Note: the PDK is modified. The flow below ran on IHP SG13G2 with a modified .lib file, in which the cells' delays, pin capacitances and power were randomly rescaled. The results are therefore not those of the original IHP SG13G2. The other PDK files (.lef, .gds, wire RC) are unchanged.

**config.mk**
```make
export PLATFORM = ihp-sg13g2
export DESIGN_NAME = pipe_cla_addsub
export DESIGN_NICKNAME = d
export VERILOG_FILES = /design/src/rtl/pipe_cla_addsub.sv
export SDC_FILE = /design/constraint.sdc
export NUM_CORES = 1
export LEC_CHECK = 0
export ABC_AREA = 1
export ABC_CLOCK_PERIOD_IN_PS = 3700
export BUFFER_PORTS_ARGS = -buffer_cell sg13g2_buf_2
export CORE_ASPECT_RATIO = 1.5
export CORE_MARGIN = 17
export CORE_UTILIZATION = 45
export CTS_CLUSTER_DIAMETER = 40
export CTS_CLUSTER_SIZE = 6
export DETAILED_ROUTE_END_ITERATION = 8
export LIB_FILES = /design/modified/sg13g2_stdcell_typ_1p20V_25C.lib
export PLACE_DENSITY = 0.79
export REMOVE_ABC_BUFFERS = 1
export SLEW_MARGIN = 30
export SYNTH_ARGS = -nofsm -noshare
export SYNTH_HDL_FRONTEND = slang
export SYNTH_SLANG_ARGS = --single-unit
```
**constraint.sdc**
```tcl
create_clock -name clock -period 3.7 [get_ports clock]
set_input_delay 0 -clock clock [delete_from_list [all_inputs] [get_ports clock]]
set_output_delay 0 -clock clock [all_outputs]
set_load 0.005 [all_outputs]
```
**src/rtl/pipe_cla_addsub.sv**
```systemverilog
// pipe_cla_addsub: pipelined carry-lookahead adder/subtractor with tag sideband,
// global stall on output backpressure and single-cycle flush.
module pipe_cla_addsub #(
    parameter int WIDTH  = 64,
    parameter int STAGES = 2,
    parameter int TAG_W  = 4
) (
    input  logic             clock,
    input  logic             reset,
    input  logic             flush,
    input  logic             in_valid,
    output logic             in_ready,
    input  logic [WIDTH-1:0] x,
    input  logic [WIDTH-1:0] y,
    input  logic             sub,
    input  logic [TAG_W-1:0] in_tag,
    output logic             out_valid,
    input  logic             out_ready,
    output logic [WIDTH-1:0] res,
    output logic             cout,
    output logic             ovf,
    output logic             zero,
    output logic [TAG_W-1:0] out_tag
);
    localparam int C = WIDTH / STAGES;

    // 4-bit lookahead groups chained through group generate/propagate terms
    function automatic logic [C:0] cla(input logic [C-1:0] a, input logic [C-1:0] b, input logic ci);
        logic [C-1:0] g, p, c;
        logic [C/4:0] gc;
        g = a & b;
        p = a ^ b;
        gc[0] = ci;
        for (int j = 0; j < C/4; j++) begin
            c[4*j]   = gc[j];
            c[4*j+1] = g[4*j] | (p[4*j] & gc[j]);
            c[4*j+2] = g[4*j+1] | (p[4*j+1] & g[4*j]) | (&p[4*j +: 2] & gc[j]);
            c[4*j+3] = g[4*j+2] | (p[4*j+2] & g[4*j+1]) | (&p[4*j+1 +: 2] & g[4*j])
                     | (&p[4*j +: 3] & gc[j]);
            gc[j+1]  = g[4*j+3] | (p[4*j+3] & g[4*j+2]) | (&p[4*j+2 +: 2] & g[4*j+1])
                     | (&p[4*j+1 +: 3] & g[4*j]) | (&p[4*j +: 4] & gc[j]);
        end
        return {gc[C/4], p ^ c};
    endfunction

    // Every register moves together; a stall or flush freezes all data.
    assign in_ready = !flush && (out_ready || !out_valid);

    for (genvar k = 0; k < STAGES; k++) begin : g_st
        localparam int UW = WIDTH - k * C;
        logic [UW-1:0]        a_i, b_i;
        logic                 c_i, v_i;
        logic [TAG_W-1:0]     t_i;
        logic [C:0]           s;
        logic [(k+1)*C-1:0]   r_n, r_q;
        logic                 c_q, v_q;
        logic [TAG_W-1:0]     t_q;

        if (k == 0) begin : g_first
            assign a_i = x;
            assign b_i = {WIDTH{sub}} ^ y;
            assign c_i = sub;
            assign v_i = in_valid;
            assign t_i = in_tag;
            assign r_n = s[C-1:0];
        end else begin : g_next
            assign a_i = g_st[k-1].g_fwd.a_q;
            assign b_i = g_st[k-1].g_fwd.b_q;
            assign c_i = g_st[k-1].c_q;
            assign v_i = g_st[k-1].v_q;
            assign t_i = g_st[k-1].t_q;
            assign r_n = {s[C-1:0], g_st[k-1].r_q};
        end

        assign s = cla(a_i[C-1:0], b_i[C-1:0], c_i);

        always_ff @(posedge clock) begin
            if (reset) begin
                v_q <= 1'b0;
                c_q <= 1'b0;
                r_q <= '0;
                t_q <= '0;
            end else if (flush) begin
                v_q <= 1'b0;
            end else if (in_ready) begin
                v_q <= v_i;
                c_q <= s[C];
                r_q <= r_n;
                t_q <= t_i;
            end
        end

        if (k < STAGES - 1) begin : g_fwd
            logic [UW-C-1:0] a_q, b_q;
            always_ff @(posedge clock) begin
                if (reset) begin
                    a_q <= '0;
                    b_q <= '0;
                end else if (in_ready) begin
                    a_q <= a_i[UW-1:C];
                    b_q <= b_i[UW-1:C];
                end
            end
        end

        if (k == STAGES - 1) begin : g_last
            logic o_q;
            always_ff @(posedge clock) begin
                if (reset)
                    o_q <= 1'b0;
                else if (in_ready)
                    o_q <= (a_i[C-1] == b_i[C-1]) && (s[C-1] != a_i[C-1]);
            end
        end
    end

    assign out_valid = g_st[STAGES-1].v_q;
    assign res       = g_st[STAGES-1].r_q;
    assign cout      = g_st[STAGES-1].c_q;
    assign out_tag   = g_st[STAGES-1].t_q;
    assign ovf       = g_st[STAGES-1].g_last.o_q;
    assign zero      = ~|res;
endmodule

```
**ihp-sg13g2_excerpts/config.mk**
```make
# Excerpt of ihp-sg13g2/config.mk
# A value set with ?= is a default, which the design's own settings replace.
export DONT_USE_CELLS += \
sg13g2_lgcp_1 \
sg13g2_sighold \
sg13g2_slgcp_1 \
sg13g2_dfrbp_2
export IO_PLACER_V ?= Metal2
export IO_PLACER_H ?= Metal3
export CORE_MARGIN ?= 17.5
export PLACE_DENSITY ?= 0.65
export MIN_ROUTING_LAYER    ?= Metal2
export MAX_ROUTING_LAYER    ?= Metal5
```
**ihp-sg13g2_excerpts/tech.lef**
```lef
# Excerpt of ihp-sg13g2/lef/sg13g2_tech.lef
LAYER Metal1
  TYPE ROUTING ;
  DIRECTION HORIZONTAL ;
  PITCH 0.42 ;
  WIDTH 0.16 ;
END Metal1
LAYER Metal2
  TYPE ROUTING ;
  DIRECTION VERTICAL ;
  PITCH 0.48 ;
  WIDTH 0.20 ;
END Metal2
LAYER Metal3
  TYPE ROUTING ;
  DIRECTION HORIZONTAL ;
  PITCH 0.42 ;
  WIDTH 0.20 ;
END Metal3
LAYER Metal4
  TYPE ROUTING ;
  DIRECTION VERTICAL ;
  PITCH 0.48 ;
  WIDTH 0.20 ;
END Metal4
LAYER Metal5
  TYPE ROUTING ;
  DIRECTION HORIZONTAL ;
  PITCH 0.42 ;
  WIDTH 0.20 ;
END Metal5
# Excerpt of ihp-sg13g2/lef/sg13g2_stdcell.lef
SITE CoreSite
  CLASS CORE ;
  SIZE 0.48 BY 3.78 ;
END CoreSite
```
**ihp-sg13g2_excerpts/setRC.tcl**
```tcl
# Excerpt of ihp-sg13g2/setRC.tcl
# kohm/um and pF/um, for estimates until the routed wires are extracted.
set_layer_rc -layer Metal2 -resistance 2.53519E-03 -capacitance 1.69121E-04
set_layer_rc -layer Metal3 -resistance 1.54329E-03 -capacitance 1.82832E-04
set_layer_rc -layer Metal4 -resistance 6.31424E-04 -capacitance 1.66454E-04
set_layer_rc -layer Metal5 -resistance 6.84051E-04 -capacitance 8.57431E-05
set_wire_rc -signal -resistance 2.07259E-03 -capacitance 1.73072E-04
set_wire_rc -clock -resistance 2.48603E-03 -capacitance 1.44812E-04
```
**ihp-sg13g2_excerpts/modified/cells.lib**
```liberty
/* modified .lib: these are not the original PDK's values */
/* Excerpt of the modified library that the flow read. It holds, for a selection of cell families,
   the type with the most instances after synthesis of run 1. It also covers part of the worst setup
   path after layout of run 1. Delay tables are given for some arcs of that path, cut to the rows
   and columns near its slews and loads. Where several tables fit an arc's edges, the slowest sets
   its delay; tables that set no delay on this path are left out. The other tables are samples, cut
   to their first index points. Other cells, attributes and tables are omitted. */
/* /design/modified/sg13g2_stdcell_typ_1p20V_25C.lib (modified) */
library (sg13g2_stdcell_typ_1p20V_25C) {
  delay_model : table_lookup;
  capacitive_load_unit (1,pf);
  leakage_power_unit : "1pW";
  time_unit : "1ns";
  voltage_unit : "1V";
  input_threshold_pct_fall : 50;
  input_threshold_pct_rise : 50;
  nom_voltage : 1.2;
  output_threshold_pct_fall : 50;
  output_threshold_pct_rise : 50;
  slew_lower_threshold_pct_fall : 20;
  slew_lower_threshold_pct_rise : 20;
  slew_upper_threshold_pct_fall : 80;
  slew_upper_threshold_pct_rise : 80;
  power_lut_template (POWER_7x7ds1) {
    variable_1 : input_transition_time;
    variable_2 : total_output_net_capacitance;
  }
  lu_table_template (TIMING_DELAY_7x7ds1) {
    variable_1 : input_net_transition;
    variable_2 : total_output_net_capacitance;
  }
  power_lut_template (passive_POWER_7x1ds1) {
    variable_1 : input_transition_time;
  }
  cell (sg13g2_a21oi_1) {
    area : 9.072;
    cell_leakage_power : 279.324;
    pin (Y) {
      direction : "output";
      function : "!((A1*A2)+B1)";
      internal_power () {
        related_pin : "B1";
        rise_power (POWER_7x7ds1) {
          index_1 ("0.0186, 0.0966");
          index_2 ("0.001, 0.0234, 0.039");
          values ( \
            "0.00231502, 0.00277691, 0.0027343", \
            "0.00225366, 0.00252001, 0.00256959" \
          );
        }
      }
    }
    pin (A1) {
      direction : "input";
      capacitance : 0.00310434;
      rise_capacitance : 0.0030755;
      fall_capacitance : 0.00313318;
    }
    pin (A2) {
      direction : "input";
      capacitance : 0.00314097;
      rise_capacitance : 0.00318869;
      fall_capacitance : 0.00309325;
    }
    pin (B1) {
      direction : "input";
      capacitance : 0.00296464;
      rise_capacitance : 0.00303726;
      fall_capacitance : 0.00289202;
    }
  }
  cell (sg13g2_a21oi_2) {
    area : 14.5152;
    pin (Y) {
      direction : "output";
      function : "!((A1*A2)+B1)";
      timing () {
        related_pin : "A1";
        timing_sense : negative_unate;
        timing_type : combinational;
        cell_fall (TIMING_DELAY_7x7ds1) {
          index_1 ("0.0966, 0.174");
          index_2 ("0.001, 0.0468");
          values ( \
            "0.0503419, 0.138771", \
            "0.0637256, 0.167866" \
          );
        }
      }
    }
    pin (A1) {
      direction : "input";
      capacitance : 0.00598743;
      rise_capacitance : 0.00593085;
      fall_capacitance : 0.006044;
    }
    pin (A2) {
      direction : "input";
      capacitance : 0.00626269;
      rise_capacitance : 0.0063565;
      fall_capacitance : 0.00616888;
    }
    pin (B1) {
      direction : "input";
      capacitance : 0.00580931;
      rise_capacitance : 0.0059551;
      fall_capacitance : 0.00566352;
    }
  }
  cell (sg13g2_and2_1) {
    area : 9.072;
    cell_leakage_power : 297.238;
    pin (X) {
      direction : "output";
      function : "(A*B)";
      timing () {
        related_pin : "A";
        timing_sense : positive_unate;
        timing_type : combinational;
        cell_rise (TIMING_DELAY_7x7ds1) {
          index_1 ("0.0186, 0.0966");
          index_2 ("0.001, 0.0234, 0.039");
          values ( \
            "0.0716013, 0.145889, 0.193088", \
            "0.106366, 0.181705, 0.228822" \
          );
        }
      }
    }
    pin (A) {
      direction : "input";
      capacitance : 0.00287309;
      rise_capacitance : 0.00287514;
      fall_capacitance : 0.00287104;
    }
    pin (B) {
      direction : "input";
      capacitance : 0.00286582;
      rise_capacitance : 0.00292613;
      fall_capacitance : 0.0028055;
    }
  }
  cell (sg13g2_buf_1) {
    area : 7.2576;
    cell_leakage_power : 227.253;
    pin (X) {
      direction : "output";
      function : "A";
      timing () {
        related_pin : "A";
        timing_sense : positive_unate;
        timing_type : combinational;
        cell_rise (TIMING_DELAY_7x7ds1) {
          index_1 ("0.0186, 0.0966");
          index_2 ("0.001, 0.0234");
          values ( \
            "0.0457248, 0.10609", \
            "0.0763364, 0.13729" \
          );
        }
      }
    }
    pin (A) {
      direction : "input";
      capacitance : 0.00183335;
      rise_capacitance : 0.00185711;
      fall_capacitance : 0.00180958;
    }
  }
  cell (sg13g2_dfrbpq_1) {
    area : 48.9888;
    cell_leakage_power : 648.355;
    pin (Q) {
      direction : "output";
      function : "IQ";
      timing () {
        related_pin : "CLK";
        timing_sense : non_unate;
        timing_type : rising_edge;
        cell_rise (TIMING_DELAY_7x7ds1) {
          index_1 ("0.0186, 0.0966, 0.174");
          index_2 ("0.001, 0.0234");
          values ( \
            "0.126613, 0.17946", \
            "0.157045, 0.210359", \
            "0.177837, 0.231053" \
          );
        }
      }
    }
    pin (CLK) {
      direction : "input";
      capacitance : 0.00221574;
      rise_capacitance : 0.00237548;
      fall_capacitance : 0.00202938;
      internal_power () {
        rise_power (passive_POWER_7x1ds1) {
          index_1 ("0.0186, 0.0966, 0.174");
          values ( \
            "0.0133666, 0.0128992, 0.0129311" \
          );
        }
      }
    }
    pin (D) {
      direction : "input";
      capacitance : 0.0011357;
      rise_capacitance : 0.00112762;
      fall_capacitance : 0.00114378;
    }
    pin (RESET_B) {
      direction : "input";
      capacitance : 0.00406933;
      rise_capacitance : 0.00407727;
      fall_capacitance : 0.0040627;
    }
    ff (IQ,IQN) {
      clear : "RESET_B'";
      clocked_on : "CLK";
      next_state : "D";
    }
  }
  cell (sg13g2_inv_1) {
    area : 5.4432;
    cell_leakage_power : 138.607;
    pin (Y) {
      direction : "output";
      function : "!(A)";
      timing () {
        related_pin : "A";
        timing_sense : negative_unate;
        timing_type : combinational;
        cell_rise (TIMING_DELAY_7x7ds1) {
          index_1 ("0.0186, 0.0966");
          index_2 ("0.001, 0.0234");
          values ( \
            "0.0257059, 0.106121", \
            "0.0497917, 0.159224" \
          );
        }
      }
    }
    pin (A) {
      direction : "input";
      capacitance : 0.00326889;
      rise_capacitance : 0.00332789;
      fall_capacitance : 0.00320991;
    }
  }
  cell (sg13g2_nand2_1) {
    area : 7.2576;
    cell_leakage_power : 157.616;
    pin (Y) {
      direction : "output";
      function : "!(A*B)";
      timing () {
        related_pin : "A";
        timing_sense : negative_unate;
        timing_type : combinational;
        cell_rise (TIMING_DELAY_7x7ds1) {
          index_1 ("0.0186, 0.0966");
          index_2 ("0.001, 0.0234, 0.039");
          values ( \
            "0.0297606, 0.113787, 0.170426", \
            "0.0572543, 0.169662, 0.228321" \
          );
        }
      }
    }
    pin (A) {
      direction : "input";
      capacitance : 0.00297251;
      rise_capacitance : 0.00301547;
      fall_capacitance : 0.00292955;
    }
    pin (B) {
      direction : "input";
      capacitance : 0.00306746;
      rise_capacitance : 0.00318891;
      fall_capacitance : 0.00294601;
    }
  }
  cell (sg13g2_nor2_1) {
    area : 7.2576;
    pin (Y) {
      direction : "output";
      function : "!(A+B)";
      timing () {
        related_pin : "A";
        timing_sense : negative_unate;
        timing_type : combinational;
        cell_fall (TIMING_DELAY_7x7ds1) {
          index_1 ("0.0186, 0.0966");
          index_2 ("0.001, 0.0234");
          values ( \
            "0.0241411, 0.0735931", \
            "0.0493792, 0.118317" \
          );
        }
      }
    }
    pin (A) {
      direction : "input";
      capacitance : 0.00282783;
      rise_capacitance : 0.00280133;
      fall_capacitance : 0.00285434;
    }
    pin (B) {
      direction : "input";
      capacitance : 0.00271473;
      rise_capacitance : 0.00278328;
      fall_capacitance : 0.00264617;
    }
  }
  cell (sg13g2_nor2b_1) {
    area : 9.072;
    cell_leakage_power : 323.04;
    pin (Y) {
      direction : "output";
      function : "!(A+!B_N)";
    }
    pin (A) {
      direction : "input";
      capacitance : 0.00271884;
      rise_capacitance : 0.00278756;
      fall_capacitance : 0.00265011;
    }
    pin (B_N) {
      direction : "input";
      capacitance : 0.00210731;
      rise_capacitance : 0.0021354;
      fall_capacitance : 0.00207924;
    }
  }
  cell (sg13g2_o21ai_1) {
    area : 9.072;
    cell_leakage_power : 344.461;
    pin (Y) {
      direction : "output";
      function : "!((A1+A2)*B1)";
      timing () {
        related_pin : "A2";
        timing_sense : negative_unate;
        timing_type : combinational;
        cell_rise (TIMING_DELAY_7x7ds1) {
          index_1 ("0.0186, 0.0966");
          index_2 ("0.001, 0.0234, 0.039");
          values ( \
            "0.0479567, 0.177418, 0.265464", \
            "0.0720759, 0.206633, 0.294967" \
          );
        }
      }
      internal_power () {
        related_pin : "B1";
        rise_power (POWER_7x7ds1) {
          index_1 ("0.0186, 0.0966");
          index_2 ("0.001, 0.0234, 0.039");
          values ( \
            "0.00212315, 0.002767, 0.00275744", \
            "0.00193088, 0.00247109, 0.00251995" \
          );
        }
      }
    }
    pin (A1) {
      direction : "input";
      capacitance : 0.00259609;
      rise_capacitance : 0.00266742;
      fall_capacitance : 0.00252477;
    }
    pin (A2) {
      direction : "input";
      capacitance : 0.00257226;
      rise_capacitance : 0.00271621;
      fall_capacitance : 0.00242832;
    }
    pin (B1) {
      direction : "input";
      capacitance : 0.00247142;
      rise_capacitance : 0.00254071;
      fall_capacitance : 0.00240212;
    }
  }
  cell (sg13g2_or2_1) {
    area : 9.072;
    cell_leakage_power : 220.598;
    pin (X) {
      direction : "output";
      function : "(A+B)";
      timing () {
        related_pin : "A";
        timing_sense : positive_unate;
        timing_type : combinational;
        cell_rise (TIMING_DELAY_7x7ds1) {
          index_1 ("0.0186, 0.0966, 0.174");
          index_2 ("0.001, 0.0234, 0.039");
          values ( \
            "0.049039, 0.106437, 0.144223", \
            "0.0813714, 0.139224, 0.177057", \
            "0.102222, 0.160832, 0.198629" \
          );
        }
      }
    }
    pin (A) {
      direction : "input";
      capacitance : 0.00244406;
      rise_capacitance : 0.00243471;
      fall_capacitance : 0.00245341;
    }
    pin (B) {
      direction : "input";
      capacitance : 0.00227415;
      rise_capacitance : 0.00232547;
      fall_capacitance : 0.00222282;
    }
  }
  cell (sg13g2_tiehi) {
    area : 7.2576;
    cell_leakage_power : 95.2284;
    pin (L_HI) {
      direction : "output";
      function : "1";
    }
  }
  cell (sg13g2_xnor2_1) {
    area : 14.5152;
    cell_leakage_power : 387.586;
    pin (Y) {
      direction : "output";
      function : "!(A^B)";
      timing () {
        related_pin : "B";
        timing_sense : positive_unate;
        timing_type : combinational;
        when : "A";
        cell_rise (TIMING_DELAY_7x7ds1) {
          index_1 ("0.0186, 0.0966, 0.174");
          index_2 ("0.001, 0.0234, 0.039");
          values ( \
            "0.0585418, 0.116011, 0.152825", \
            "0.0862847, 0.145049, 0.182206", \
            "0.104644, 0.164177, 0.201513" \
          );
        }
      }
    }
    pin (A) {
      direction : "input";
      capacitance : 0.00640884;
      rise_capacitance : 0.00644668;
      fall_capacitance : 0.006371;
    }
    pin (B) {
      direction : "input";
      capacitance : 0.00580067;
      rise_capacitance : 0.00582496;
      fall_capacitance : 0.00577639;
    }
  }
}
```
Results with the modified .lib:
# Use of the excerpt's cells after synthesis of run 1
synth_cell_usage:
  columns: ["cell_type", "n", "total_area_um2"]
  rows:
  - ["o21ai_1", 198, 1796.3]
  - ["a21oi_1", 186, 1687.4]
  - ["dfrbpq_1", 173, 8475.1]
  - ["xnor2_1", 115, 1669.2]
  - ["inv_1", 111, 604.2]
  - ["buf_1", 63, 457.2]
  - ["nand2_1", 31, 225.0]
  - ["nor2b_1", 28, 254.0]
  - ["nor2_1", 28, 203.2]
  - ["a21oi_2", 23, 333.8]
  - ["or2_1", 2, 18.1]
  - ["and2_1", 1, 9.1]
  - ["tiehi", 1, 7.3]
  - ["other types (5)", 92, 1262.8]
  - ["all cells", 1052, 17002.7]

# Worst setup path after layout of run 1, arc by arc
# Loads are pin plus wire capacitance. Wire resistance can move a delay away from a plain table lookup.
layout_launch:
  path_type: "register to register"
  launch_clock_arrival_ns: 0.3084
layout_arcs:
  columns: ["cell_type", "arc", "edge_in_out", "wire_delay_in_ns", "input_slew_ns", "output_load_pF", "cell_delay_ns", "out_arrival_ns"]
  rows:
  - ["dfrbpq_1", "CLK->Q", "rise->rise", 0.0000, 0.0232, 0.0128, 0.1562, 0.4646]
  - ["nor2_1", "A->Y", "rise->fall", 0.0001, 0.0493, 0.0076, 0.0508, 0.5155]
  - ["o21ai_1", "A1->Y", "fall->rise", 0.0001, 0.0367, 0.0113, 0.1195, 0.6351]
  - ["a21oi_2", "A1->Y", "rise->fall", 0.0001, 0.1162, 0.0105, 0.0729, 0.7082]
  - ["o21ai_1", "A1->Y", "fall->rise", 0.0001, 0.0502, 0.0132, 0.1346, 0.8429]
  - ["a21oi_2", "A1->Y", "rise->fall", 0.0002, 0.1330, 0.0100, 0.0755, 0.9185]
  - ["o21ai_1", "A2->Y", "fall->rise", 0.0001, 0.0515, 0.0126, 0.1261, 1.0447]
  - ["a21oi_2", "A1->Y", "rise->fall", 0.0001, 0.1275, 0.0076, 0.0692, 1.1141]
  - ["nor2_1", "B->Y", "fall->rise", 0.0001, 0.0463, 0.0040, 0.0594, 1.1735]
  - ["a21oi_1", "A1->Y", "rise->fall", 0.0000, 0.0540, 0.0116, 0.0793, 1.2528]
  - ["o21ai_1", "A1->Y", "fall->rise", 0.0001, 0.0712, 0.0136, 0.1442, 1.3972]
  - ["a21oi_2", "A1->Y", "rise->fall", 0.0001, 0.1366, 0.0104, 0.0771, 1.4744]
  - ["(+19 left out)", null, null, null, null, null, null, null]
  - ["buf_1", "A->X", "rise->rise", 0.0001, 0.0275, 0.0044, 0.0585, 3.1385]
  - ["buf_1", "A->X", "rise->rise", 0.0000, 0.0256, 0.0044, 0.0575, 3.1960]
  - ["buf_1", "A->X", "rise->rise", 0.0000, 0.0253, 0.0063, 0.0625, 3.2586]
  - ["buf_1", "A->X", "rise->rise", 0.0001, 0.0319, 0.0026, 0.0551, 3.3138]
  - ["buf_1", "A->X", "rise->rise", 0.0000, 0.0194, 0.0055, 0.0582, 3.3721]
  - ["buf_1", "A->X", "rise->rise", 0.0001, 0.0291, 0.0029, 0.0549, 3.4271]
  - ["buf_1", "A->X", "rise->rise", 0.0000, 0.0204, 0.0043, 0.0554, 3.4825]
  - ["buf_1", "A->X", "rise->rise", 0.0000, 0.0251, 0.0030, 0.0536, 3.5362]
  - ["buf_1", "A->X", "rise->rise", 0.0000, 0.0206, 0.0066, 0.0616, 3.5978]
  - ["buf_1", "A->X", "rise->rise", 0.0001, 0.0329, 0.0077, 0.0695, 3.6673]
  - ["xnor2_1", "B->Y", "rise->rise", 0.0001, 0.0373, 0.0043, 0.0736, 3.7410]
  - ["a21oi_1", "A1->Y", "rise->fall", 0.0000, 0.0636, 0.0015, 0.0463, 3.7874]
layout_path_end:
  arrival_ns: 3.7874
  t_required_ns: 3.9118
  setup_slack_ns: 0.1244

Results with the modified .lib:
==> reports/metrics.csv, run 1 <==
stage,metric,value,unit
synth,yosys.area.top_type,dfrbpq_1,
floorplanning,dieHeight,272.1,um
route,drcViolationCount,0,
final_layout,fill_cells,1772,
final_layout,seq_area,8475,um2
final_layout,drive_gt1_share,18.12,%
route,drt_iter0_markers,556,
global_routing,antenna_found_initial,0,
setup_path,cp_max_fo,3,
final_layout,fin_util,65.33,%
setup_path,crit_path_max_incr_delay,0.16,ns
outcome,failed_checks,max-fanout violations,
global_routing,grt_overflow,0,
synth,yosys_most_used_dff,dfrbpq_1,
synth,postSynthAreaPerCell,16.16,um2
timing,min_period,3.576,ns
timing,finalHoldViolations,0,
synth,ys.warnings.count,1,
route,drt-total-wl,38760,um
placed_design,portBuffers,210,
synth,synth.area.top_cells,"dfrbpq_1 50%, o21ai_1 11%, a21oi_1 9.9%",
final_layout,nNetsFinal,1816,
route,viasPerCell,5.247,
timing,rsz0062_at_grt,yes,
clocking,cts_sinks,173,
setup_path,critical_path_class,flop to flop,
placed_design,dpl.hpwl,28070,um
clocking,cts_buffer_depth,3,
placed_design,place.gp.congestion,0.5520,
timing,max_freq,279.7,MHz
timing,min_period_over_period,96.64,%
clocking,cts-root-buf,buf_8,
clocking,cts_tree,built,
route,drtAntennaViolNets,0,
setup_path,path_common_cell,buf_1,
timing,tns,0,ns
synth,yosysMostFrequentCell,o21ai_1,
power_and_ir_drop,p_per_area,247.0,nW/um2
floorplanning,tapCellCount,0,
setup_path,critical_path_required,3.91,ns
setup_path,worst_ep_arrival_time,3.79,ns
synth,ys_ff_latch,173,
setup_path,worstSetupEndpointType,flop,
clocking,htreeDepth,5,
setup_path,crit_slowest_cell,dfrbpq_1,
route,drt-pass1-iter-count,5,
timing,slew_violations,0,
timing,relSlewSlack,84.70,%
timing,drv_fanout,1,
synth,ys_top_cells_by_count,"198 x o21ai_1, 186 x a21oi_1, 173 x dfrbpq_1, 115 x xnor2_1, 111 x inv_1",
synth,synth.distinct_cells,18,
floorplanning,num_rows,62,
final_layout,multiInputGateArea,7474,um2
placed_design,place_area,20360,um2
synth,syn_inst,1052,
timing,clock_skew,0.005047,ns
global_routing,grt_pass1_wl,58690,um
floorplanning,core-area,37120,um2
clocking,worstSkewPairLatency,0.31,ns
final_layout,area_growth,42.64,%
floorplanning,ioPinCount,211,
final_layout,antenna_cells,0,
clocking,path_clk_slew,0.02,ns
floorplanning,start_util,45.80,%
outcome,outcome,"finished, violations left",
hold_path,min_path_type,primary input to flop,
route,wl_per_cell,22.95,um
global_routing,grt_use_total,9.620,%
synth,seq_area_frac_synth,49.85,%
floorplanning,die_area,52430,um2
timing,setup-violations-final,0,
setup_path,cp-start-kind,flop,
global_routing,grt_max_degree,17,
synth,yosys.area.top_type_share,49.85,%
power_and_ir_drop,leakage,1741,nW
global_routing,grt_pass1_vias,8781,
timing,worst_slew_pin_slew,0.3837,ns
clocking,cts-buffers-inserted,49,
synth,syn_area,17000,um2
flow_run,maxCapViolations,0,
floorplanning,dieWidth,192.7,um
final_layout,postLayoutCellArea,24250,um2
route,via_count,8862,
power_and_ir_drop,peakVddDrop,3.323,mV
state kept, by name (all words and copies together), names as in the netlist:
| register | cells |
|---|---|
| res | 64 |
| g_st.g_fwd.a_q | 32 |
| g_st.g_fwd.b_q | 32 |
| g_st.r_q | 32 |
| g_st.t_q | 4 |
| out_tag | 4 |
| cout | 1 |
| g_st.c_q | 1 |
| g_st.v_q | 1 |
| out_valid | 1 |
| ovf | 1 |
cells in the final DEF, fill, tap and decap left out:
cell type,synthesis,routed
a21oi_2,23,34
dlygate4sd3_1,0,116
or2_1,2,2
buf_8,0,33
xor2_1,65,65
buf_2,0,223
dfrbpq_1,173,173
nand2b_1,5,5
nor2_1,28,28
o21ai_1,198,198
nand4_1,4,4
buf_1,63,141
nor2b_1,28,28
inv_1,111,111
nand2_1,31,31
a21oi_1,186,175
buf_16,1,16
and2_1,1,1
nor4_1,17,17
tiehi,1,173
xnor2_1,115,115
final timing paths:
check	start	slack, ns	endpoint	cells after the start
worst max-delay path	g_st[0].g_fwd.b_q[0]	0.12	res[54]	42
worst max register to register	g_st[0].g_fwd.b_q[0]	0.12	res[54]	42
worst min-delay path	y[0]	0.03	g_st[0].r_q[1]	5
worst min register to register	g_st[0].r_q[2]	0.24	res[2]	2
report_power, final:
part | switching, mW | total [mW] | internal [mW]
Sequential | 0.0741 | 3.38 | 3.31
Clock | 0.532 | 1.84 | 1.30
Combinational | 0.386 | 0.774 | 0.387
Total | 0.993 | 5.99 | 5.00
cell families (layout without fill, tap and decap cells):
logic type / count (synthesis) / after routing / synth area share (%)
compound gates: 407 / 407 / 22.45
xor+xnor: 180 / 180 / 15.37
other cells: 1 / 173 / 0.04268
flops: 173 / 173 / 49.85
buf+inv: 175 / 640 / 6.509
simple gates: 116 / 116 / 5.784
per-stage QoR:
stage	power (mW)	setup slack, ns	std cells	hold slack [ns]
6_report	5.990	0.1244	1689	0.03369
5_1_grt	6.190	-0.1560	1689	0.03085
4_1_cts	5.970	0.002431	1649	0.006280
3_5_place_dp	4.013	-0.04427	1468	0.1352
3_3_place_gp	3.993	0.03260	1468	0.1323
2_1_floorplan	3.814	-4.944	1160	0.04730
layer usage:
| layer | wire length, um | share of wire [%] | vias to the layer above | track usage [%] |
|---|---|---|---|---|
| Metal1 | - | - | 4734 | - |
| Metal2 | 22490 | 58 | 3924 | 25.94 |
| Metal3 | 14850 | 38 | 204 | 13.28 |
| Metal4 | 1418 | 3.7 | 0 | 0.6078 |
| Metal5 | 0 | 0 | - | 0 |
worst max-delay path, delay by kind of cell, from the launching register on:
kind                   cells  cell delay (ns)
AO/OA/AOI/OAI             22             2.12
XOR/XNOR                   1             0.07
buffers and inverters     16             0.97
flip-flops                 1             0.16
AND/OR/NAND/NOR            3             0.17
cell type report:
cell class	instances	share of cell area, %
tie cells	173	5.177
inverters	111	2.491
repair buffers	467	19.88
clock buffers	62	6.688
flip-flops and latches	173	34.94
multi-input cells	703	30.81
what timing repair did:
item                                   in CTS  in global routing
setup buffers                               2                 41
hold buffers                              117                  0
setup endpoints to repair                   2                 11
resized for setup                           0                 11
pin swaps                                   4                 29
endpoints found under the hold margin     106                  0
(Power assumes the default switching activity.)
==> run 2, diff against run 1 <==
--- a/config.mk
+++ b/config.mk
@@ -5,18 +5,18 @@
 export SDC_FILE = /design/constraint.sdc
 export NUM_CORES = 1
 export LEC_CHECK = 0
-export ABC_AREA = 1
 export ABC_CLOCK_PERIOD_IN_PS = 3700
 export BUFFER_PORTS_ARGS = -buffer_cell sg13g2_buf_2
 export CORE_ASPECT_RATIO = 1.5
 export CORE_MARGIN = 17
 export CORE_UTILIZATION = 45
 export CTS_CLUSTER_DIAMETER = 40
-export CTS_CLUSTER_SIZE = 6
+export CTS_CLUSTER_SIZE = 4
 export DETAILED_ROUTE_END_ITERATION = 8
 export LIB_FILES = /design/modified/sg13g2_stdcell_typ_1p20V_25C.lib
-export PLACE_DENSITY = 0.79
+export PLACE_DENSITY = 0.77
 export REMOVE_ABC_BUFFERS = 1
+export SKIP_CTS_REPAIR_TIMING = 1
 export SLEW_MARGIN = 30
 export SYNTH_ARGS = -nofsm -noshare
 export SYNTH_HDL_FRONTEND = slang
Results with the modified .lib:
==> run 2 against run 1 <==
Effect of this change:
- the run still ends with max-fanout violations unresolved
- setup slack improved by 0.56 ns
- core utilization fell by 8.9 points
- die area is 28% higher
- critical path type is now primary input to flop
- flip-flop and latch count unchanged
- clock skew is 0.012 ns higher
- first-iteration DRC count rose by 58%
==> reports/metrics.csv, run 2 <==
stage,metric,value,unit,change
timing,worst_slew_pin_slew,0.3985,ns,+0.01481 ns
clocking,cts-root-buf,buf_8,,
floorplanning,num_rows,72,,+16%
global_routing,grt_overflow,0,,unchanged
synth,ys.warnings.count,1,,unchanged
timing,drv_fanout,1,,unchanged
final_layout,drive_gt1_share,13.15,%,-5.0 points
synth,synth.area.top_cells,"dfrbpq_1 37%, nand2_1 8.2%, a21oi_1 7.4%",,
outcome,failed_checks,max-fanout violations,,
setup_path,worst_ep_arrival_time,3.25,ns,-0.54 ns
route,viasPerCell,5.758,,+9.7%
timing,tns,0,ns,unchanged
floorplanning,die_area,67000,um2,+28%
global_routing,antenna_found_initial,0,,unchanged
hold_path,min_path_type,primary input to flop,,
setup_path,cp_max_fo,8,,+5
timing,finalHoldViolations,0,,unchanged
floorplanning,start_util,45.58,%,-0.22 points
route,drt-total-wl,50570,um,+30%
synth,yosys.area.top_type_share,37.46,%,-12 points
timing,rsz0062_at_grt,no,,
setup_path,rr_worst_depth,14,,-67%
hold_path,hold_end,g_st[0].r_q[24],,
synth,yosys_most_used_dff,dfrbpq_1,,
hold_path,hold-path-cell-count,5,,unchanged
floorplanning,dieWidth,217.1,um,+13%
timing,min_period,3.019,ns,-0.5564 ns
setup_path,cp-start-kind,primary input,,
timing,relSlewSlack,84.11,%,-0.59 points
global_routing,grt_max_degree,17,,unchanged
route,drtAntennaViolNets,0,,unchanged
clocking,htreeDepth,5,,unchanged
hold_path,hp-start,y[24],,
synth,syn_inst,1679,,+60%
synth,ys_ff_latch,173,,unchanged
floorplanning,dieHeight,308.6,um,+13%
power_and_ir_drop,leakage,2580,nW,+48%
global_routing,grt_pass1_vias,11760,,+34%
global_routing,grt_use_total,9.622,%,about the same
placed_design,place.gp.congestion,0.5425,,-1.7%
timing,max_freq,331.2,MHz,+18%
setup_path,critical_path_class,primary input to flop,,
synth,yosys.area.top_type,dfrbpq_1,,
placed_design,portBuffers,210,,unchanged
timing,setup-violations-final,0,,unchanged
route,wl_per_cell,23.57,um,+2.7%
power_and_ir_drop,p_per_area,214.6,nW/um2,-13%
global_routing,grt_pass1_wl,76180,um,+30%
setup_path,reg2reg_to,res[55],,
route,drt_iter0_markers,876,,+58%
clocking,cts_buffer_depth,3,,unchanged
floorplanning,ioPinCount,211,,unchanged
clocking,worstSkewPairLatency,0.32,ns,about the same
synth,synth.distinct_cells,36,,+18
final_layout,largest_reg_flops,64,,unchanged
final_layout,layout_commonest_cell,nand2_1,,
placed_design,placedCellCount,1998,,+36%
route,via_count,12350,,+39%
timing,clock_skew,0.01711,ns,+0.01206 ns
final_layout,stdcell_count,2145,,+27%
flow_run,maxCapViolations,0,,unchanged
synth,syn_area,22630,um2,+33%
clocking,cts_tree,built,,
setup_path,r2r_slack,1.39,ns,+1.27 ns
placed_design,place_area,25020,um2,+23%
outcome,outcome,"finished, violations left",,
timing,min_period_over_period,81.60,%,-15 points
clocking,cts-buffers-inserted,49,,unchanged
power_and_ir_drop,p_total,6.014,mW,+0.41%
synth,seq_area_frac_synth,37.46,%,-12 points
route,drt-pass1-iter-count,4,,-1
synth,ys_top_cells_by_count,"257 x nand2_1, 210 x nor2_1, 185 x a21oi_1, 173 x dfrbpq_1, 141 x buf_1",,
final_layout,area_growth,23.86,%,
synth,postSynthAreaPerCell,13.48,um2,-17%
clocking,cts_sinks,173,,unchanged
final_layout,postLayoutCellArea,28030,um2,+16%
final_layout,antenna_cells,0,,unchanged
timing,slew_violations,0,,unchanged
final_layout,layout_common_cells,"257 x nand2_1, 223 x buf_2, 210 x nor2_1",,
synth,yosysMostFrequentCell,nand2_1,,
route,drcViolationCount,0,,unchanged
final_layout,nNetsFinal,2272,,+25%
placed_design,dpl.hpwl,39800,um,+42%
setup_path,reg2reg_from,g_st[0].g_fwd.a_q[15],,
clocking,path_clk_slew,0.02,ns,about the same
floorplanning,core-area,49640,um2,+34%
floorplanning,tapCellCount,0,,unchanged
power_and_ir_drop,peakVddDrop,6.636,mV,+100%
setup_path,critical_path_required,3.93,ns,+0.02 ns
setup_path,worstSetupEndpointType,flop,,
==> run 2: cell types whose count changed in the layout (fill, tap and decap cells not counted), moves of 40 or more <==
cell / before / now
nor3_1: 0 / 90
nand2_1: 31 / 257
inv_1: 111 / 43
o21ai_1: 198 / 83
nand3_1: 0 / 40
nor2_1: 28 / 210
==> run 2: layout make-up <==
cell class	instances	area, um2
fillers	2802	21610
multi-input cells	1279	12280
flip-flops and latches	173	8475
repair buffers	415	4164
clock buffers	62	1622
tie cells	173	1256
inverters	43	234.1
==> run 2: kinds of logic (layout without fill, tap and decap cells) <==
| family | Yosys count | after routing | share of synthesized area [%] |
|---|---|---|---|
| compound gates | 343 | 343 | 15.00 |
| buf+inv | 226 | 520 | 8.259 |
| simple gates | 758 | 758 | 27.67 |
| xor+xnor | 168 | 168 | 10.78 |
| flops | 173 | 173 | 37.46 |
| mux | 10 | 10 | 0.8019 |
| other cells | 1 | 173 | 0.03208 |
==> run 2: power breakdown <==
part           internal (mW)  switching (mW)
clock                   1.30           0.538
sequential              3.27          0.0828
combinational          0.369           0.450
==> run 2: worst max path at each step <==
stage                         start              end  cells after the start
after global placement          sub  g_st[0].r_q[31]                     18
after detailed placement        sub  g_st[0].r_q[31]                     18
after global routing            sub      g_st[0].c_q                     20
final                           sub      g_st[0].c_q                     20
after CTS                       sub  g_st[0].r_q[31]                     18
after floorplan           out_valid          res[62]                      6
==> run 2: per-layer routing <==
| layer | wire length, um | global-route usage (%) | up-vias |
|---|---|---|---|
| Metal5 | 0 | 0 | - |
| Metal4 | 2230 | 0.6384 | 0 |
| Metal3 | 19430 | 13.01 | 317 |
| Metal2 | 28910 | 26.60 | 5575 |
| Metal1 | - | - | 6459 |
==> run 2: worst max-delay path, stage by stage <==
cell and delay [ns]:
buf_2 0.10, buf_1 0.20, buf_1 0.17, buf_1 0.17
buf_1 0.21, xor2_1 0.21, or2_1 0.10, a21oi_1 0.03
nor3_2 0.23, a21oi_2 0.15, a221oi_1 0.19, o21ai_1 0.16
nand3_1 0.20, nand2_1 0.11, a221oi_1 0.12, o21ai_1 0.07
a21o_1 0.08, dlygate4sd3_1 0.34, a21oi_1 0.06, dlygate4sd3_1 0.34
==> run 2: metrics by stage <==
step | setup WS (ns) | utilization, % | hold slack (ns)
2_1_floorplan | -1.301 | - | 0.04122
4_1_cts | 1.219 | 53.66 | -0.2212
5_1_grt | 0.4063 | 56.46 | 0.009995
3_3_place_gp | 1.012 | 50.39 | 0.1185
3_5_place_dp | 0.8812 | 50.39 | 0.1237
6_report | 0.6808 | 56.46 | 0.007944
==> run 3, diff against run 2 <==
--- a/config.mk
+++ b/config.mk
@@ -5,7 +5,7 @@
 export SDC_FILE = /design/constraint.sdc
 export NUM_CORES = 1
 export LEC_CHECK = 0
-export ABC_CLOCK_PERIOD_IN_PS = 3700
+export ABC_CLOCK_PERIOD_IN_PS = 2630
 export BUFFER_PORTS_ARGS = -buffer_cell sg13g2_buf_2
 export CORE_ASPECT_RATIO = 1.5
 export CORE_MARGIN = 17
@@ -14,7 +14,7 @@
 export CTS_CLUSTER_SIZE = 4
 export DETAILED_ROUTE_END_ITERATION = 8
 export LIB_FILES = /design/modified/sg13g2_stdcell_typ_1p20V_25C.lib
-export PLACE_DENSITY = 0.77
+export PLACE_DENSITY = 0.79
 export REMOVE_ABC_BUFFERS = 1
 export SKIP_CTS_REPAIR_TIMING = 1
 export SLEW_MARGIN = 30
==> constraint.sdc (replaced) <==
create_clock -name clock -period 2.63 [get_ports clock]
set_input_delay 0 -clock clock [delete_from_list [all_inputs] [get_ports clock]]
set_output_delay 0 -clock clock [all_outputs]
set_load 0.005 [all_outputs]
Results with the modified .lib:
==> run 3 against run 2 <==
Effect of this change:
- via count grew 0.64%
- sequential power grew 41%
- final area grew 0.10%
- die area is the same
- the flow still finishes with violations (max-fanout violations)
- core utilization grew 0.059 points
- critical endpoint unchanged
- first-iteration DRC count shrank 15%
- critical path type unchanged
==> reports/metrics.csv, run 3 (synthesized netlist as in run 2, its figures left out) <==
stage,metric,value,unit,change
clocking,cts_sinks,173,,unchanged
timing,drv_fanout,1,,unchanged
floorplanning,ioPinCount,211,,unchanged
placed_design,dpl.hpwl,40910,um,+2.8%
floorplanning,dieWidth,217.1,um,unchanged
setup_path,critical_path_class,primary input to flop,,
placed_design,place_area,25060,um2,+0.18%
outcome,failed_checks,max-fanout violations,,
timing,finalHoldViolations,0,,unchanged
timing,setup-violations-final,0,,unchanged
setup_path,critical_path_required,2.85,ns,-1.08 ns
placed_design,placedCellCount,2004,,+0.30%
timing,min_period_over_period,88.10,%,
timing,worst_slew_pin_slew,0.4464,ns,+0.04796 ns
final_layout,fin_util,56.52,%,+0.059 points
setup_path,crit_slowest_cell,nand4_1,,
final_layout,fill_cells,2722,,-2.9%
setup_path,worstSetupEndpointType,flop,,
outcome,outcome,"finished, violations left",,
timing,rsz0062_at_grt,no,,
power_and_ir_drop,p_total,8.477,mW,+41%
setup_path,crit_path_max_incr_delay,0.35,ns,about the same
clocking,worstSkewPairLatency,0.31,ns,about the same
setup_path,cp_cell_sequence,buf_2 -> buf_1 -> buf_1 -> nor2b_1 -> a221oi_1 -> nand4_1 -> nand4_1 -> a221oi_1 -> o21ai_1 -> nand3_1 -> nand2_1 -> a221oi_1 -> o21ai_1 -> a21o_1 -> dlygate4sd3_1 -> a21oi_1,,
global_routing,antenna_found_initial,0,,unchanged
route,drt_iter0_markers,746,,-15%
route,viasPerCell,5.781,,+0.41%
power_and_ir_drop,p_per_area,302.2,nW/um2,+41%
route,drtAntennaViolNets,0,,unchanged
setup_path,cp_top_family,simple AND/OR/NAND/NOR gates,,
floorplanning,core-area,49640,um2,unchanged
setup_path,worst_ep_arrival_time,2.53,ns,-0.72 ns
power_and_ir_drop,peakVddDrop,5.542,mV,-16%
floorplanning,num_rows,72,,unchanged
setup_path,cp_max_fo,7,,-1
timing,clock_skew,0.005571,ns,-0.01154 ns
final_layout,nNetsFinal,2277,,+0.22%
clocking,cts-root-buf,buf_8,,
power_and_ir_drop,leakage,2609,nW,+1.1%
clocking,cts_buffer_depth,3,,unchanged
route,drt-total-wl,52010,um,+2.9%
setup_path,path_common_cell,a221oi_1,,
global_routing,grt_util_metal4,0.4788,%,-0.16 points
route,wl_per_cell,24.19,um,+2.6%
clocking,cts-buffers-inserted,49,,unchanged
global_routing,grt_use_total,9.785,%,+0.16 points
timing,slew_violations,0,,unchanged
global_routing,gr-usage-metal2,27.51,%,+0.91 points
route,drt-pass1-iter-count,5,,+1
global_routing,grt.busiest_layer,Metal2,,
clocking,cts_tree,built,,
final_layout,stdcell_count,2150,,+0.23%
setup_path,cp-start-kind,primary input,,
final_layout,layout_commonest_cell,nand2_1,,
global_routing,grt_pass1_vias,11670,,-0.75%
global_routing,grt_overflow,0,,unchanged
floorplanning,die_area,67000,um2,unchanged
floorplanning,tapCellCount,0,,unchanged
route,via_count,12430,,+0.64%
timing,max_freq,431.6,MHz,
global_routing,grt_use_metal3,13.01,%,unchanged
final_layout,antenna_cells,0,,unchanged
setup_path,cp_num_buf_inv,4,,-3
hold_path,min_path_type,primary input to flop,,
clocking,htreeDepth,5,,unchanged
clocking,path_clk_slew,0.02,ns,about the same
placed_design,portBuffers,210,,unchanged
timing,min_period,2.317,ns,
floorplanning,start_util,45.58,%,unchanged
global_routing,grt_pass1_wl,76950,um,+1.0%
final_layout,largest_reg_flops,64,,unchanged
flow_run,maxCapViolations,0,,unchanged
route,drcViolationCount,0,,unchanged
timing,relSlewSlack,82.20,%,-1.9 points
global_routing,grt_max_degree,17,,unchanged
final_layout,area_growth,23.99,%,
final_layout,drive_gt1_share,13.16,%,+0.016 points
placed_design,place.gp.congestion,0.5668,,+4.5%
floorplanning,dieHeight,308.6,um,unchanged
final_layout,layout_common_cells,"257 x nand2_1, 224 x buf_2, 210 x nor2_1",,
final_layout,postLayoutCellArea,28060,um2,+0.10%
==> run 3: cell types whose count changed in the layout (fill, tap and decap cells not counted), sizes merged <==
cell,previous run,this run
buf,392,398
dlygate4sd3,85,84
==> run 3: layout make-up <==
type	instances	area (um2)	share of cell area, %
Clock buffer	62	1622	5.782
Inverter	43	234.1	0.8342
Multi-Input combinational cell	1279	12280	43.76
Sequential cell	173	8475	30.21
Tie cell	173	1256	4.475
Timing Repair Buffer	420	4193	14.95
==> run 3: final timing paths <==
kind | from | end | slack (ns) | cells after the start
worst max register to register | g_st[0].g_fwd.a_q[15] | res[63] | 0.33 | 14
worst min register to register | g_st[0].r_q[4] | res[4] | 0.25 | 2
worst max-delay path | sub | g_st[0].c_q | 0.31 | 16
worst min-delay path | y[24] | g_st[0].r_q[24] | 0.002 | 5
==> run 3: routing by layer <==
layer,up-vias,wire length [um]
Metal3,364,19870
Metal5,-,8
Metal1,6480,-
Metal2,5582,29820
Metal4,4,2315
==> run 3: power by group <==
part	internal (mW)	switching (mW)	total, mW
Combinational	0.520	0.641	1.16
Sequential	4.60	0.118	4.72
Clock	1.83	0.763	2.60
Total	6.95	1.52	8.48
==> run 3: per-stage QoR <==
| step | setup WS (ns) | hold WS, ns | setup TNS (ns) |
|---|---|---|---|
| after floorplan | -2.371 | 0.04122 | -380.39 |
| after global placement | 0.2238 | 0.1178 | 0 |
| after detailed placement | 0.2237 | 0.1217 | 0 |
| after CTS | 0.3491 | -0.2220 | 0 |
| after global routing | 0.09325 | 0.008824 | 0 |
| final | 0.3128 | 0.002484 | 0 |
==> run 3: worst register-to-register path, stage by stage, from the launching register on <==
cell and delay, ns:
dfrbpq_1 0.18, nor2_1 0.12, nor3_1 0.07, a21o_1 0.12, a221oi_1 0.22, nand3_1 0.30
nor3_1 0.21, or4_1 0.15, a22oi_1 0.08, nor3_2 0.17, a22oi_1 0.14, a221oi_1 0.16
nor3_2 0.10, nor2_1 0.07, nand3b_1 0.10
